--- src/rtl/dc_miss_handler.sv ---
// Data-cache miss/refill controller: writes back a dirty victim line over the memory bus,
// fetches the missing line beat by beat, then writes it into the data and tag arrays.
//
// state  | meaning
// IDLE   | waiting for dc_miss; captures miss context on the request cycle
// WB     | writing victim line back, one beat per bus_ack
// FILL   | reading missing line, one beat per bus_ack, into the line buffer
// UPDATE | one-cycle fill_wen to data/tag arrays, then back to IDLE
module dc_miss_handler #(
  parameter int TAG_W  = 6,
  parameter int IDX_W  = 3,
  parameter int BEAT_W = 2,
  parameter int BUS_W  = 32
) (
  input  logic                            clk,
  input  logic                            rst_n,
  input  logic                            dc_miss,
  input  logic                            dc_evict,
  input  logic [IDX_W-1:0]                miss_idx,
  input  logic [TAG_W-1:0]                miss_tag,
  input  logic [TAG_W-1:0]                victim_tag,
  input  logic [BUS_W*(1<<BEAT_W)-1:0]    victim_data,
  output logic                            dc_miss_ack,
  output logic                            bus_req,
  output logic                            bus_we,
  output logic [TAG_W+IDX_W+BEAT_W-1:0]   bus_addr,
  output logic [BUS_W-1:0]                bus_wdata,
  input  logic                            bus_ack,
  input  logic [BUS_W-1:0]                bus_rdata,
  output logic                            fill_wen,
  output logic [IDX_W-1:0]                fill_idx,
  output logic [TAG_W-1:0]                fill_tag,
  output logic [BUS_W*(1<<BEAT_W)-1:0]    fill_data
);

  localparam int BEATS  = 1 << BEAT_W;
  localparam int LINE_W = BUS_W * BEATS;

  localparam logic [BEAT_W-1:0] BEAT_LAST = BEAT_W'(BEATS - 1);
  localparam logic [BEAT_W-1:0] BEAT_ONE  = BEAT_W'(1);

  localparam logic [1:0] S_IDLE   = 2'd0;
  localparam logic [1:0] S_WB     = 2'd1;
  localparam logic [1:0] S_FILL   = 2'd2;
  localparam logic [1:0] S_UPDATE = 2'd3;

  logic [1:0]        state_q,   state_d;
  logic [BEAT_W-1:0] beat_q,    beat_d;
  logic [IDX_W-1:0]  idx_q,     idx_d;
  logic [TAG_W-1:0]  mtag_q,    mtag_d;
  logic [TAG_W-1:0]  vtag_q,    vtag_d;
  logic [LINE_W-1:0] vdata_q,   vdata_d;
  logic [LINE_W-1:0] linebuf_q, linebuf_d;
  logic              ack_q,     ack_d;

  always_comb begin
    state_d   = state_q;
    beat_d    = beat_q;
    idx_d     = idx_q;
    mtag_d    = mtag_q;
    vtag_d    = vtag_q;
    vdata_d   = vdata_q;
    linebuf_d = linebuf_q;

    case (state_q)
      S_IDLE: begin
        if (dc_miss) begin
          idx_d   = miss_idx;
          mtag_d  = miss_tag;
          vtag_d  = victim_tag;
          vdata_d = victim_data;
          beat_d  = '0;
          state_d = dc_evict ? S_WB : S_FILL;
        end
      end
      S_WB: begin
        if (bus_ack) begin
          if (beat_q == BEAT_LAST) begin
            beat_d  = '0;
            state_d = S_FILL;
          end else begin
            beat_d = beat_q + BEAT_ONE;
          end
        end
      end
      S_FILL: begin
        if (bus_ack) begin
          linebuf_d[int'(beat_q)*BUS_W +: BUS_W] = bus_rdata;
          if (beat_q == BEAT_LAST) begin
            beat_d  = '0;
            state_d = S_UPDATE;
          end else begin
            beat_d = beat_q + BEAT_ONE;
          end
        end
      end
      S_UPDATE: state_d = S_IDLE;
      default:  state_d = S_IDLE;
    endcase

    // Ack tracks the next state so it rises the cycle after capture and falls with IDLE.
    ack_d = (state_d != S_IDLE);
  end

  always_ff @(posedge clk or negedge rst_n) begin
    if (!rst_n) begin
      state_q   <= S_IDLE;
      beat_q    <= '0;
      idx_q     <= '0;
      mtag_q    <= '0;
      vtag_q    <= '0;
      vdata_q   <= '0;
      linebuf_q <= '0;
      ack_q     <= 1'b0;
    end else begin
      state_q   <= state_d;
      beat_q    <= beat_d;
      idx_q     <= idx_d;
      mtag_q    <= mtag_d;
      vtag_q    <= vtag_d;
      vdata_q   <= vdata_d;
      linebuf_q <= linebuf_d;
      ack_q     <= ack_d;
    end
  end

  // Bus outputs decode only registered state, so they move solely on ack edges.
  always_comb begin
    bus_req   = 1'b0;
    bus_we    = 1'b0;
    bus_addr  = '0;
    bus_wdata = '0;
    case (state_q)
      S_WB: begin
        bus_req   = 1'b1;
        bus_we    = 1'b1;
        bus_addr  = {vtag_q, idx_q, beat_q};
        bus_wdata = vdata_q[int'(beat_q)*BUS_W +: BUS_W];
      end
      S_FILL: begin
        bus_req  = 1'b1;
        bus_addr = {mtag_q, idx_q, beat_q};
      end
      default: ;
    endcase
  end

  assign dc_miss_ack = ack_q;
  assign fill_wen    = (state_q == S_UPDATE);
  assign fill_idx    = idx_q;
  assign fill_tag    = mtag_q;
  assign fill_data   = linebuf_q;

endmodule

--- config.mk ---
export PLATFORM = ihp-sg13g2
export DESIGN_NAME = dc_miss_handler
export DESIGN_NICKNAME = d
export VERILOG_FILES = /design/src/rtl/dc_miss_handler.sv
export SDC_FILE = /design/constraint.sdc
export NUM_CORES = 1
export LEC_CHECK = 0
export BUFFER_PORTS_ARGS = -buffer_cell sg13g2_buf_4
export CAP_MARGIN = 20
export CORE_MARGIN = 24
export CORE_UTILIZATION = 52
export CTS_CLUSTER_SIZE = 5
export DETAILED_ROUTE_END_ITERATION = 12
export PLACE_DENSITY = 0.81
export SYNTH_ARGS = -nofsm -noshare
export SYNTH_HDL_FRONTEND = slang
export SYNTH_SLANG_ARGS = --single-unit
--- constraint.sdc ---
create_clock -name clk -period 1.48 [get_ports clk]
set_input_delay 0.074 -clock clk [delete_from_list [all_inputs] [get_ports clk]]
set_output_delay 0.074 -clock clk [all_outputs]
set_load 0.05 [all_outputs]
* Yosys cells after proc, flatten, opt, wreduce, memory -nomap -nowiden *
Cells that the tools add are included.

word-level totals
  flip-flop bits (word level) = 276
  output and inout port bits = 184
  word-level logic and storage cells = 42

cells by class
  add/sub/neg operators = 2
  equality and inequality tests = 6
  shifts and indexed selects = 3
  mux-type cells = 16
  reduce and logical (&&, ||, !) cells = 7

operator list
  operator                                                 number
  bitwise mux 128 bit                                      1
  variable shift 32 x 33 -> 128 bit, first input constant  1
  indexed part select 128 x 8 -> 32 bit                    1
  indexed part select 32 x 33 -> 128 bit                   1
  negation 7 -> 33 bit                                     1
  2-to-1 mux 32 bit                                        1
  case mux 11 bit (2 select lines)                         1
  2-to-1 mux 2 bit                                         9
  case mux 2 bit (4 select lines)                          1
  equality test 2 bit, second input constant               3
  case mux 2 bit (2 select lines)                          1
  AND reduction 2 bit                                      2
  nonzero test 2 bit                                       2
  AND reduction 3 bit                                      1
  adder 2 x 1 -> 2 bit, second input constant              1
  equality test 2 x 1 -> 1 bit, second input constant      1
  zero test 2 bit                                          1
  2-to-1 mux 1 bit                                         2
  inequality test 2 x 1 -> 1 bit, second input constant    1
  inequality test 2 bit, second input constant             1
  OR reduction 2 bit                                       1

* Longest topological paths before layout *
Gate-level depths: netlist of the first run.

  depth in word-level cells = 5
  mapped depth = 7
  depth with buffers taken out = 3

* Worst setup path before layout of the first run *
Ideal clock, no wire load.

  path kind = reg2out
  start = register state_q[1]
  end = output port bus_addr[0]
  arrival = 1.086 ns
  required time = 1.406 ns
  path slack = 0.320 ns
  cell stages (with the launch flop) = 7
  buffers on the path = 3
  cells stage by stage = dfrbpq_1 buf_4 nor2b_1 buf_1 or2_1 buf_1 and2_1

on the way
  word-level cells in the longest chain between the ends = 2
  elaborated cells between the ends (all ways) = 3

RTL lines
  item                                                                        RTL line  text
  start, declared                                                             47        logic [1:0] state_q, state_d;
  start signal, assigned                                                      116       state_q <= state_d;
  equality test 2 bit / equality test 2 x 1 -> 1 bit (equally long branches)  133       case (state_q)
  case mux 11 bit (2 select lines) *                                          133
  end, declared                                                               26        output logic [TAG_W+IDX_W+BEAT_W-1:0] bus_addr,

Every way passes the cells marked *; elsewhere a longest branch is shown, timed or not.

* Final worst setup path of the first run *
  start = register beat_q[0]
  end = output port bus_wdata[15]

on the way
  word-level cells in the longest chain between the ends = 2

RTL lines
  item                                   RTL line  text
  start, declared                        48        logic [BEAT_W-1:0] beat_q, beat_d;
  start signal, assigned                 117       beat_q <= beat_d;
  indexed part select 128 x 8 -> 32 bit  138       bus_wdata = vdata_q[int'(beat_q)*BUS_W +: BUS_W];
  2-to-1 mux 32 bit                      133
  end, declared                          27        output logic [BUS_W-1:0] bus_wdata,

Every way passes these cells.

==> results of run 1 <==
[cells in the mapped netlist]
cell type    n
nor2_2       1
dfrbpq_1   276
buf_2       12
inv_1       11
mux4_1      32
nor2b_1      2
o21ai_1      2
a21oi_1      3
nor4_2       2
a221oi_1     3
buf_1       10
nand3_1      1
or2_1        1
mux2_1     267
mux2_2       4
buf_4       10
buf_8       14
buf_16       1
nand2_1      6
nor3_2       2
a22oi_1      6
nand2b_2     1
and2_1      40
[state kept, by name, indices dropped and copies added (netlist names)]
name,flops
fill_data,128
vdata_q,128
fill_tag,6
vtag_q,6
fill_idx,3
beat_q,2
state_q,2
dc_miss_ack,1
[what timing repair did]
item / 4_1_cts / 5_1_grt
setup buffers: 0 / 1
resized for setup: 5 / 11
hold endpoints to repair: 278 / 0
endpoints found under the setup margin: 35 / 33
cloned: 0 / 0
hold buffers: 180 / 0
pin swaps: 0 / 0
[per-stage QoR]
stage	worst slack [ns]	power [mW]	utilization	cells	TNS, ns
final	0.0449	39.8	0.828	1396	0
after global routing	-0.0351	40.8	0.828	1396	-0.0355
after CTS	0.00222	38.9	0.826	1395	0
after detailed placement	0.229	30.0	0.681	1148	0
after global placement	0.267	29.8	0.681	1148	0
after floorplan	0.320	25.0	-	707	0
[per-layer routing]
layer | share of wire | track usage
Metal4 | 0.043 | 0.00740
Metal2 | 0.54 | 0.339
Metal3 | 0.42 | 0.194
Metal5 | 0 | 0
[logic make-up (layout without fill, tap and decap cells)]
logic type,Yosys count,in the layout,share of synthesized area
flops,276,276,0.640
buf+inv,58,747,0.0361
compound gates,14,14,0.00729
simple gates,56,56,0.0258
mux,303,303,0.291
[power by group]
group | internal (mW) | switching [mW] | total, mW
clock | 5.94 | 2.63 | 8.57
sequential | 15.2 | 1.73 | 16.9
combinational | 6.70 | 7.56 | 14.3
total | 27.8 | 11.9 | 39.8
[final timing paths]
| path | start | endpoint | slack (ns) |
|---|---|---|---|
| setup / recovery | beat_q[0]$_DFFE_PN0P_ | bus_wdata[15] | 0.04 |
| hold / removal | vdata_q[16]$_DFFE_PN0P_ | vdata_q[16]$_DFFE_PN0P_ | 0.32 |
| setup reg to reg | state_q[1]$_DFF_PN0_ | vdata_q[60]$_DFFE_PN0P_ | 0.17 |
| hold reg to reg | vdata_q[16]$_DFFE_PN0P_ | vdata_q[16]$_DFFE_PN0P_ | 0.32 |
| max in group asynchronous | rst_n | fill_tag[3]$_DFFE_PN0P_ | 0.44 |
| min in group asynchronous | rst_n | vdata_q[13]$_DFFE_PN0P_ | 0.39 |
[area by class of cell]
| type | count | area (µm²) | area share |
|---|---|---|---|
| clock buffer | 66 | 2780 | 0.0848 |
| inverter | 11 | 59.9 | 0.00183 |
| clock inverter | 1 | 5.44 | 0.000166 |
| sequential | 276 | 13500 | 0.413 |
| timing repair buffer | 669 | 9530 | 0.291 |
| multi-input combinational | 373 | 6850 | 0.209 |
[critical path, cell delays in order, from the launching register on]
cell and delay, ns:
dfrbpq_2 0.24, buf_8 0.13, buf_4 0.18, mux4_1 0.28
and2_1 0.10, buf_4 0.11
[placed cells by master, fill, tap and decap left out, types with 2 or more instances in the layout]
| master | synthesis | layout |
|---|---|---|
| a21oi_1 | 3 | 3 |
| a221oi_1 | 3 | 3 |
| a22oi_1 | 6 | 6 |
| and2_1 | 40 | 40 |
| buf_1 | 10 | 63 |
| buf_16 | 1 | 56 |
| buf_2 | 12 | 26 |
| buf_4 | 10 | 390 |
| buf_8 | 14 | 20 |
| dfrbpq_1 | 276 | 275 |
| dlygate4sd3_1 | 0 | 180 |
| inv_1 | 11 | 12 |
| mux2_1 | 267 | 267 |
| mux2_2 | 4 | 4 |
| mux4_1 | 32 | 32 |
| nand2_1 | 6 | 6 |
| nor3_2 | 2 | 2 |
| nor4_2 | 2 | 2 |
| o21ai_1 | 2 | 2 |
==> results.md, run 1 <==
- Max capacitance violation total: 0
- TritonCTS clock tree: done
- WP data arrival: around 1.4 ns
- Mapped cell area: about 0.021 mm²
- Worst hold path cell count: 1
- Metal3 wire length: 26700 µm
- Max_slew headroom: 0.880
- Synth area leaders: dfrbpq_1, mux2_1, mux4_1
- Share of layout cells above drive strength 1: 0.361
- Power Dens Cells: 1210 mW/mm²
- Max-fanout violation count: 0
- Largest net degree at the start of global routing: 9
- DIE AREA: 0.0623 mm²
- Total CTS buffers: 65
- I/O Buffers: 363
- Synthesized flop and latch total: 276
- Final ANT Viol Nets: 0
- Fin nets: 1576
- CTS Sinks: around 280
- Longest Clk Path Bufs: 3
- Die H: 250 µm
- Critical path startpoint category: register
- Area grow syn2layout: 55.0%
- Final clock skew: 0.0105 ns
- Rows: 52
- Vias: 9086
- Residual DRC: 0
- Filler cells: 1017
- # diodes: 0
- Routed length per instance: between 40 and 50 µm
- Gpl congestion: 0.606
- Leak: 868 nW
- Syn Nets: 887
- Metal2 wire length: between 30000 and 40000 µm
- Placeable Area: around 0.04 mm²
- DR WL Metal4: 2720 µm
- Final period utilization: 0.970
- Syn avg cell area: 29.9 µm²
- Vias/cell: around 6.5
- CTS clk-pin slew, worst paths: 0.02 ns
- Final WL: about 63000 µm
- Synthesis Warnings: 1
- Final Hold Viols: 0
- CP Class: register to output pin
- Critical Path End Type: output pin
- Slew @ Worst Pin: 0.301 ns
- Global-route wire length before repair: 89600 µm
- Die X: 250 µm
- Tapcells: 0
- Global route overflow: 0
- Vias in the first global route: 9785
- H-tree depth: 3
- Worst r2r path cells: 5
- Max Fclk: 0.697 GHz
- # setup viols final: 0
- Clock latency on the worst-skew pair: 0.33 ns
- HPWL after DPL: 39900 µm
- Min Hold Slack: 0.315 ns
- Drt first pass iters: 4
- Max-slew violations: 0
- Post-synth top area cell: dfrbpq_1
- Status: finished, final reports clean
- Worst Hold Class: register to register
- Post-synthesis cell type count: 23
- Seq/Total Area, Yosys: 0.640
- CTS root buf: buf_8
- Initial core utilization: 0.534
- Worst EP required: 1.41 ns
- Worst vdd ir: 16.3 mV
- CP max FO: 8
- Top-area cell type share of the netlist area: 0.640
- Total Routing Usage GR: 0.131
- Cells after Synth: 707
- Placed Instance Area: about 0.027 mm²
- Period minus WS final: 1.44 ns
- DRT iter0 DRCs: 778
- Initial antenna violation count: 0
- Fin area: roughly 0.033 mm²
- I/O Pins: approximately 360
(Power assumes the default switching activity.)
==> inputs of run 2 (changes only) <==
--- a/config.mk
+++ b/config.mk
@@ -5,6 +5,7 @@
 export SDC_FILE = /design/constraint.sdc
 export NUM_CORES = 1
 export LEC_CHECK = 0
+export ABC_AREA = 0
 export BUFFER_PORTS_ARGS = -buffer_cell sg13g2_buf_4
 export CAP_MARGIN = 20
 export CORE_MARGIN = 24
==> constraint.sdc (replaced) <==
create_clock -name clk -period 1.5 [get_ports clk]
set_input_delay 0.075 -clock clk [delete_from_list [all_inputs] [get_ports clk]]
set_output_delay 0.075 -clock clk [all_outputs]
set_load 0.05 [all_outputs]
==> results.md, run 2 (synthesis results as in run 1) <==
- Max-fanout violation count: 0 (unchanged)
- Drt first pass iters: 4 (unchanged)
- Final WL: 65400 µm (was 63300 µm)
- Gpl congestion: 0.609 (was 0.606)
- Final ANT Viol Nets: 0 (unchanged)
- Final clock skew: 0.00687 ns (was 0.0105 ns)
- Fin nets: 1577 (was 1576)
- Metal3 wire length: 27300 µm (was 26700 µm)
- Postcts setup bufs: 0 (unchanged)
- WP data arrival: 1.37 ns (was 1.36 ns)
- Max capacitance violation total: 0 (unchanged)
- Critical path startpoint category: register (unchanged)
- Vias/cell: 6.50 (was 6.51)
- Initial antenna violation count: 0 (unchanged)
- Max_slew headroom: 0.864 (was 0.880)
- DIE AREA: 0.0623 mm² (unchanged)
- Share of layout cells above drive strength 1: 0.355 (was 0.361)
- CP max FO: 7 (was 8)
- Period minus WS final: 1.45 ns
- Global-route wire length before repair: 89100 µm (was 89600 µm)
- Power Dens Cells: 1200 mW/mm² (was 1210 mW/mm²)
- GR Util Metal3: 0.192 (was 0.194)
- Area grow syn2layout: 54.7% (was 55.0%)
- Worst vdd ir: 25.1 mV (was 16.3 mV)
- Fin cells: 1397 (was 1396)
- Total CTS buffers: 65 (unchanged)
- HPWL after DPL: 39700 µm (was 39900 µm)
- Fin area: 0.0327 mm² (about the same)
- Vias: 9087 (was 9086)
- Min Hold Slack: 0.316 ns (was 0.315 ns)
- Slowest CP cell: mux4_1 (unchanged)
- Clock latency on the worst-skew pair: 0.33 ns (about the same)
- Metal2 wire length: 35400 µm (was 33900 µm)
- CTS root buf: buf_8 (unchanged)
- CP Class: register to output pin (unchanged)
- CTS clk-pin slew, worst paths: 0.02 ns (about the same)
- Initial core utilization: 0.534 (unchanged)
- Status: finished, final reports clean (unchanged)
- Finished Core Util: 0.827 (was 0.828)
- # diodes: 0 (unchanged)
- Filler cells: 1047 (was 1017)
- Final Hold Viols: 0 (unchanged)
- Leak: 864 nW (was 868 nW)
- Commonest non-fill, non-tap cell in the layout: buf_4 (unchanged)
- I/O Pins: 364 (unchanged)
- Global route overflow: 0 (unchanged)
- Residual DRC: 0 (unchanged)
- Largest net degree at the start of global routing: 9 (unchanged)
- Critical Path End Type: output pin (unchanged)
- Max-slew violations: 0 (unchanged)
- Routed length per instance: 46.8 µm (was 45.4 µm)
- Cells along the critical path: buf_4, buf_4, mux4_1, and2_1, buf_4 (was buf_8, buf_4, mux4_1, and2_1, buf_4)
- Max Fclk: approximately 0.69 GHz
- Final period utilization: 0.963
- Crit-path most repeated cell: buf_4 (unchanged)
- Rows: 52 (unchanged)
- Placeable Area: 0.0395 mm² (unchanged)
- Most frequent cells in the layout: buf_4, dfrbpq_1, mux2_1 (unchanged)
- Total power: 39.4 mW (was 39.8 mW)
- Tapcells: 0 (unchanged)
- CTS Sinks: 276 (unchanged)
- DP Cell Count: 1150 (was 1148)
- Die X: 250 µm (unchanged)
- Slew @ Worst Pin: 0.342 ns (was 0.301 ns)
- I/O Buffers: 363 (unchanged)
- Total Routing Usage GR: 0.130 (was 0.131)
- H-tree depth: 3 (unchanged)
- DRT iter0 DRCs: 596 (was 778)
- Longest Clk Path Bufs: 3 (unchanged)
- Routing usage on Metal4: 0.00530 (was 0.00740)
- Worst Hold Class: register to register (unchanged)
- TritonCTS clock tree: done (unchanged)
- # setup viols final: 0 (unchanged)
- Worst EP required: 1.42 ns (was 1.41 ns)
- CP max stage delay: 0.28 ns (about the same)
- Die H: 250 µm (unchanged)
- Global route hottest layer: Metal2 (unchanged)
- DR WL Metal4: 2750 µm (was 2720 µm)
- Vias in the first global route: 9690 (was 9785)
- Metal2 usage: 0.338 (was 0.339)
- Placed Instance Area: 0.0269 mm² (about the same)
-- run 2: cell count changes in the layout (fill, tap and decap cells not counted), sizes merged --
cell	previous run	this run
buf	555	556
-- run 2: worst paths after layout --
path                                             from                      end  slack, ns  cells past startpoint
worst max-delay path            beat_q[0]$_DFFE_PN0P_            bus_wdata[21]       0.05                      5
worst max register to register   state_q[1]$_DFF_PN0_  vdata_q[51]$_DFFE_PN0P_       0.14                      5
worst min register to register  vtag_q[2]$_DFFE_PN0P_    vtag_q[2]$_DFFE_PN0P_       0.32                      1
max in group asynchronous                       rst_n    vtag_q[0]$_DFFE_PN0P_       0.45                      6
min in group asynchronous                       rst_n  vdata_q[12]$_DFFE_PN0P_       0.39                      2
worst min-delay path            vtag_q[2]$_DFFE_PN0P_    vtag_q[2]$_DFFE_PN0P_       0.32                      1
-- run 2: routing by layer --
metal   part of all wire  vias to the layer above
Metal1                 -                     4219
Metal2              0.54                     4593
Metal3              0.42                      275
Metal4             0.042                        0
Metal5                 0                        -
-- run 2: cell type report --
type,instances,area (µm²),share of cell area
Multi-Input combinational cell,373,6840,0.209
Clock inverter,1,5.44,0.000167
Clock buffer,66,2780,0.0849
Timing Repair Buffer,670,9470,0.290
Inverter,11,59.9,0.00183
Sequential cell,276,13500,0.414
-- run 2: where the power goes --
part	internal (mW)	switching (mW)	total (mW)
logic	6.53	7.55	14.1
clock network	5.87	2.66	8.53
registers	15.0	1.76	16.7
-- run 2: worst max-delay path, delay by kind of cell (launching register included) --
kind                   cells  cell delay (ns)
flip-flops                 1             0.23
AND/OR/NAND/NOR            1             0.11
multiplexers               1             0.28
buffers and inverters      3             0.43
-- run 2: metrics by stage --
stage / setup WS, ns / setup TNS [ns]
2_1_floorplan: 0.339 / 0
3_3_place_gp: 0.250 / 0
3_5_place_dp: 0.226 / 0
4_1_cts: 0.00948 / 0
5_1_grt: -0.0105 / -0.0200
6_report: 0.0550 / 0
-- run 2: repair_timing --
| action | 4_1_cts | 5_1_grt |
|---|---|---|
| gates resized for setup | 8 | 17 |
| setup endpoints to repair | 33 | 39 |
| hold buffers | 180 | 0 |
| hold endpoints to repair | 276 | 0 |
==> inputs of run 3 (changes only) <==
--- a/config.mk
+++ b/config.mk
@@ -8,11 +8,13 @@
 export ABC_AREA = 0
 export BUFFER_PORTS_ARGS = -buffer_cell sg13g2_buf_4
 export CAP_MARGIN = 20
+export CELL_PAD_IN_SITES_DETAIL_PLACEMENT = 0
+export CELL_PAD_IN_SITES_GLOBAL_PLACEMENT = 2
 export CORE_MARGIN = 24
-export CORE_UTILIZATION = 52
+export CORE_UTILIZATION = 35
 export CTS_CLUSTER_SIZE = 5
 export DETAILED_ROUTE_END_ITERATION = 12
-export PLACE_DENSITY = 0.81
+export PLACE_DENSITY_LB_ADDON = 0.1
 export SYNTH_ARGS = -nofsm -noshare
 export SYNTH_HDL_FRONTEND = slang
 export SYNTH_SLANG_ARGS = --single-unit
==> constraint.sdc (replaced) <==
create_clock -name clk -period 1.3 [get_ports clk]
set_input_delay 0.065 -clock clk [delete_from_list [all_inputs] [get_ports clk]]
set_output_delay 0.065 -clock clk [all_outputs]
set_load 0.05 [all_outputs]
==> results.md, run 3 (synthesis results as in run 1) <==
- Status: finished, final reports clean (unchanged)
- Fin nets: 1584 (was 1577)
- Routed length per instance: 38.3 µm (was 46.8 µm)
- Commonest non-fill, non-tap cell in the layout: buf_4 (unchanged)
- WP data arrival: 1.17 ns (was 1.37 ns)
- Placeable Area: 0.0593 mm² (was 0.0395 mm²)
- Tapcells: 0 (unchanged)
- TritonCTS clock tree: done (unchanged)
- Final ANT Viol Nets: 0 (unchanged)
- Total power: 45.2 mW (was 39.4 mW)
- Setup TNS: 0 ns (unchanged)
- # diodes: 0 (unchanged)
- Final period utilization: 0.951
- Worst EP required: 1.24 ns (was 1.42 ns)
- CP Class: register to output pin (unchanged)
- Filler cells: 2881 (was 1047)
- Area grow syn2layout: 58.4% (was 54.7%)
- Largest net degree at the start of global routing: 9 (unchanged)
- Period minus WS final: 1.24 ns
- Power Dens Cells: 1350 mW/mm² (was 1200 mW/mm²)
- Global-route wire length before repair: 76800 µm (was 89100 µm)
- Total Routing Usage GR: 0.0800 (was 0.130)
- CTS Sinks: 276 (unchanged)
- Vias in the first global route: 9383 (was 9690)
- Final clock skew: 0.0107 ns (was 0.00687 ns)
- DIE AREA: 0.0862 mm² (was 0.0623 mm²)
- Die H: 294 µm (was 250 µm)
- Unrepaired setup endpoints after global routing: true
- CTS root buf: buf_8 (unchanged)
- HPWL after DPL: 41700 µm (was 39700 µm)
- Global route overflow: 0 (unchanged)
- # setup viols final: 0 (unchanged)
- Max capacitance violation total: 0 (unchanged)
- Max-slew violations: 0 (unchanged)
- Initial core utilization: 0.356 (was 0.534)
- I/O Pins: 364 (unchanged)
- Die X: 294 µm (was 250 µm)
- Initial antenna violation count: 0 (unchanged)
- Worst reg2reg setup slack: 0.09 ns (was 0.14 ns)
- Worst Slack Setup Final: 0.0634 ns (was 0.0550 ns)
- Worst vdd ir: 15.9 mV (was 25.1 mV)
- Min Hold Slack: 0.164 ns (was 0.316 ns)
- CTS clk-pin slew, worst paths: 0.02 ns (about the same)
- Critical Path End: bus_wdata[16] (was bus_wdata[21])
- Max Fclk: 0.809 GHz
- Leak: 2010 nW (was 864 nW)
- FF+latch area: 0.0135 mm² (about the same)
- Vias/cell: 5.70 (was 6.50)
- Longest Clk Path Bufs: 3 (unchanged)
- RR Startpoint: state_q[0]$_DFF_PN0_ (was state_q[1]$_DFF_PN0_)
- Worst r2r path cells: 6 (was 5)
- Area occupied by multi-input gates: 0.00686 mm² (was 0.00684 mm²)
- Share of layout cells above drive strength 1: 0.381 (was 0.355)
- Slew @ Worst Pin: 0.243 ns (was 0.342 ns)
- Max-fanout violation count: 0 (unchanged)
- CP max FO: 7 (unchanged)
- CP startpoint: beat_q[0]$_DFFE_PN0P_ (unchanged)
- Drt first pass iters: 4 (unchanged)
- Critical Path End Type: output pin (unchanged)
- Worst Hold Class: primary input to async pin (was register to register)
- I/O Buffers: 363 (unchanged)
- Clock latency on the worst-skew pair: 0.33 ns (about the same)
- Gpl congestion: 0.571 (was 0.609)
- Worst r2r dst: fill_data[86]$_DFFE_PN0P_ (was vdata_q[51]$_DFFE_PN0P_)
- Place WS: 0.0846 ns (was 0.226 ns)
- Final Hold Viols: 0 (unchanged)
- H-tree depth: 3 (unchanged)
- Critical path startpoint category: register (unchanged)
- Total CTS buffers: 65 (unchanged)
- Final WL: 53800 µm (was 65400 µm)
- Most frequent cells in the layout: buf_4, dfrbpq_1, mux2_1 (unchanged)
- DRT iter0 DRCs: 298 (was 596)
- Rows: 64 (was 52)
- Residual DRC: 0 (unchanged)
- Vias: 7998 (was 9087)
- Max_slew headroom: 0.903 (was 0.864)
-- run 3: cell types whose count changed in the layout (fill, tap and decap cells not counted), sizes merged --
cell,change
buf,+8
dlygate4sd3,-1
-- run 3: repair_timing --
action | CTS | global route
setup endpoints to repair | 45 | 41
setup buffers | 7 | 5
pin swaps | 3 | 11
resized for setup | 38 | 48
hold endpoints to repair | 275 | 0
hold buffers | 179 | 0
-- run 3: routing by layer --
layer   track usage  wire length, µm
Metal4            0              297
Metal2        0.188            28200
Metal5            0                0
Metal3        0.137            25200
-- run 3: area by class of cell --
cell class,count,area share
flip-flops and latches,276,0.404
repair buffers,677,0.306
multi-input cells,373,0.205
clock buffers,66,0.0830
inverters,11,0.00184
clock inverters,1,0.000163
-- run 3: worst min path at each step --
stage / cells past startpoint / to / start
after floorplan: 0 / beat_q[0]$_DFFE_PN0P_ / rst_n
after global placement: 2 / vdata_q[18]$_DFFE_PN0P_ / victim_data[18]
after detailed placement: 2 / vdata_q[18]$_DFFE_PN0P_ / victim_data[18]
after CTS: 2 / vdata_q[14]$_DFFE_PN0P_ / rst_n
after global routing: 2 / vdata_q[14]$_DFFE_PN0P_ / rst_n
final: 2 / vdata_q[14]$_DFFE_PN0P_ / rst_n
-- run 3: metrics by stage --
stage	cells	util	instance area, µm²
final	1404	0.564	33500
after global routing	1404	0.564	33500
after CTS	1399	0.557	33000
after detailed placement	1146	0.456	27000
after global placement	1146	0.456	27000
after floorplan	707	-	21100
-- run 3: critical path: stages, from the launching register on --
cell and delay, ns:
dfrbpq_2 0.22, buf_16 0.10, buf_16 0.08, mux4_1 0.24
and2_2 0.11, buf_8 0.09
-- run 3: report_power, final --
part           switching [mW]  internal, mW
logic                    8.22          8.47
clock network            2.90          6.76
registers                1.53          17.3
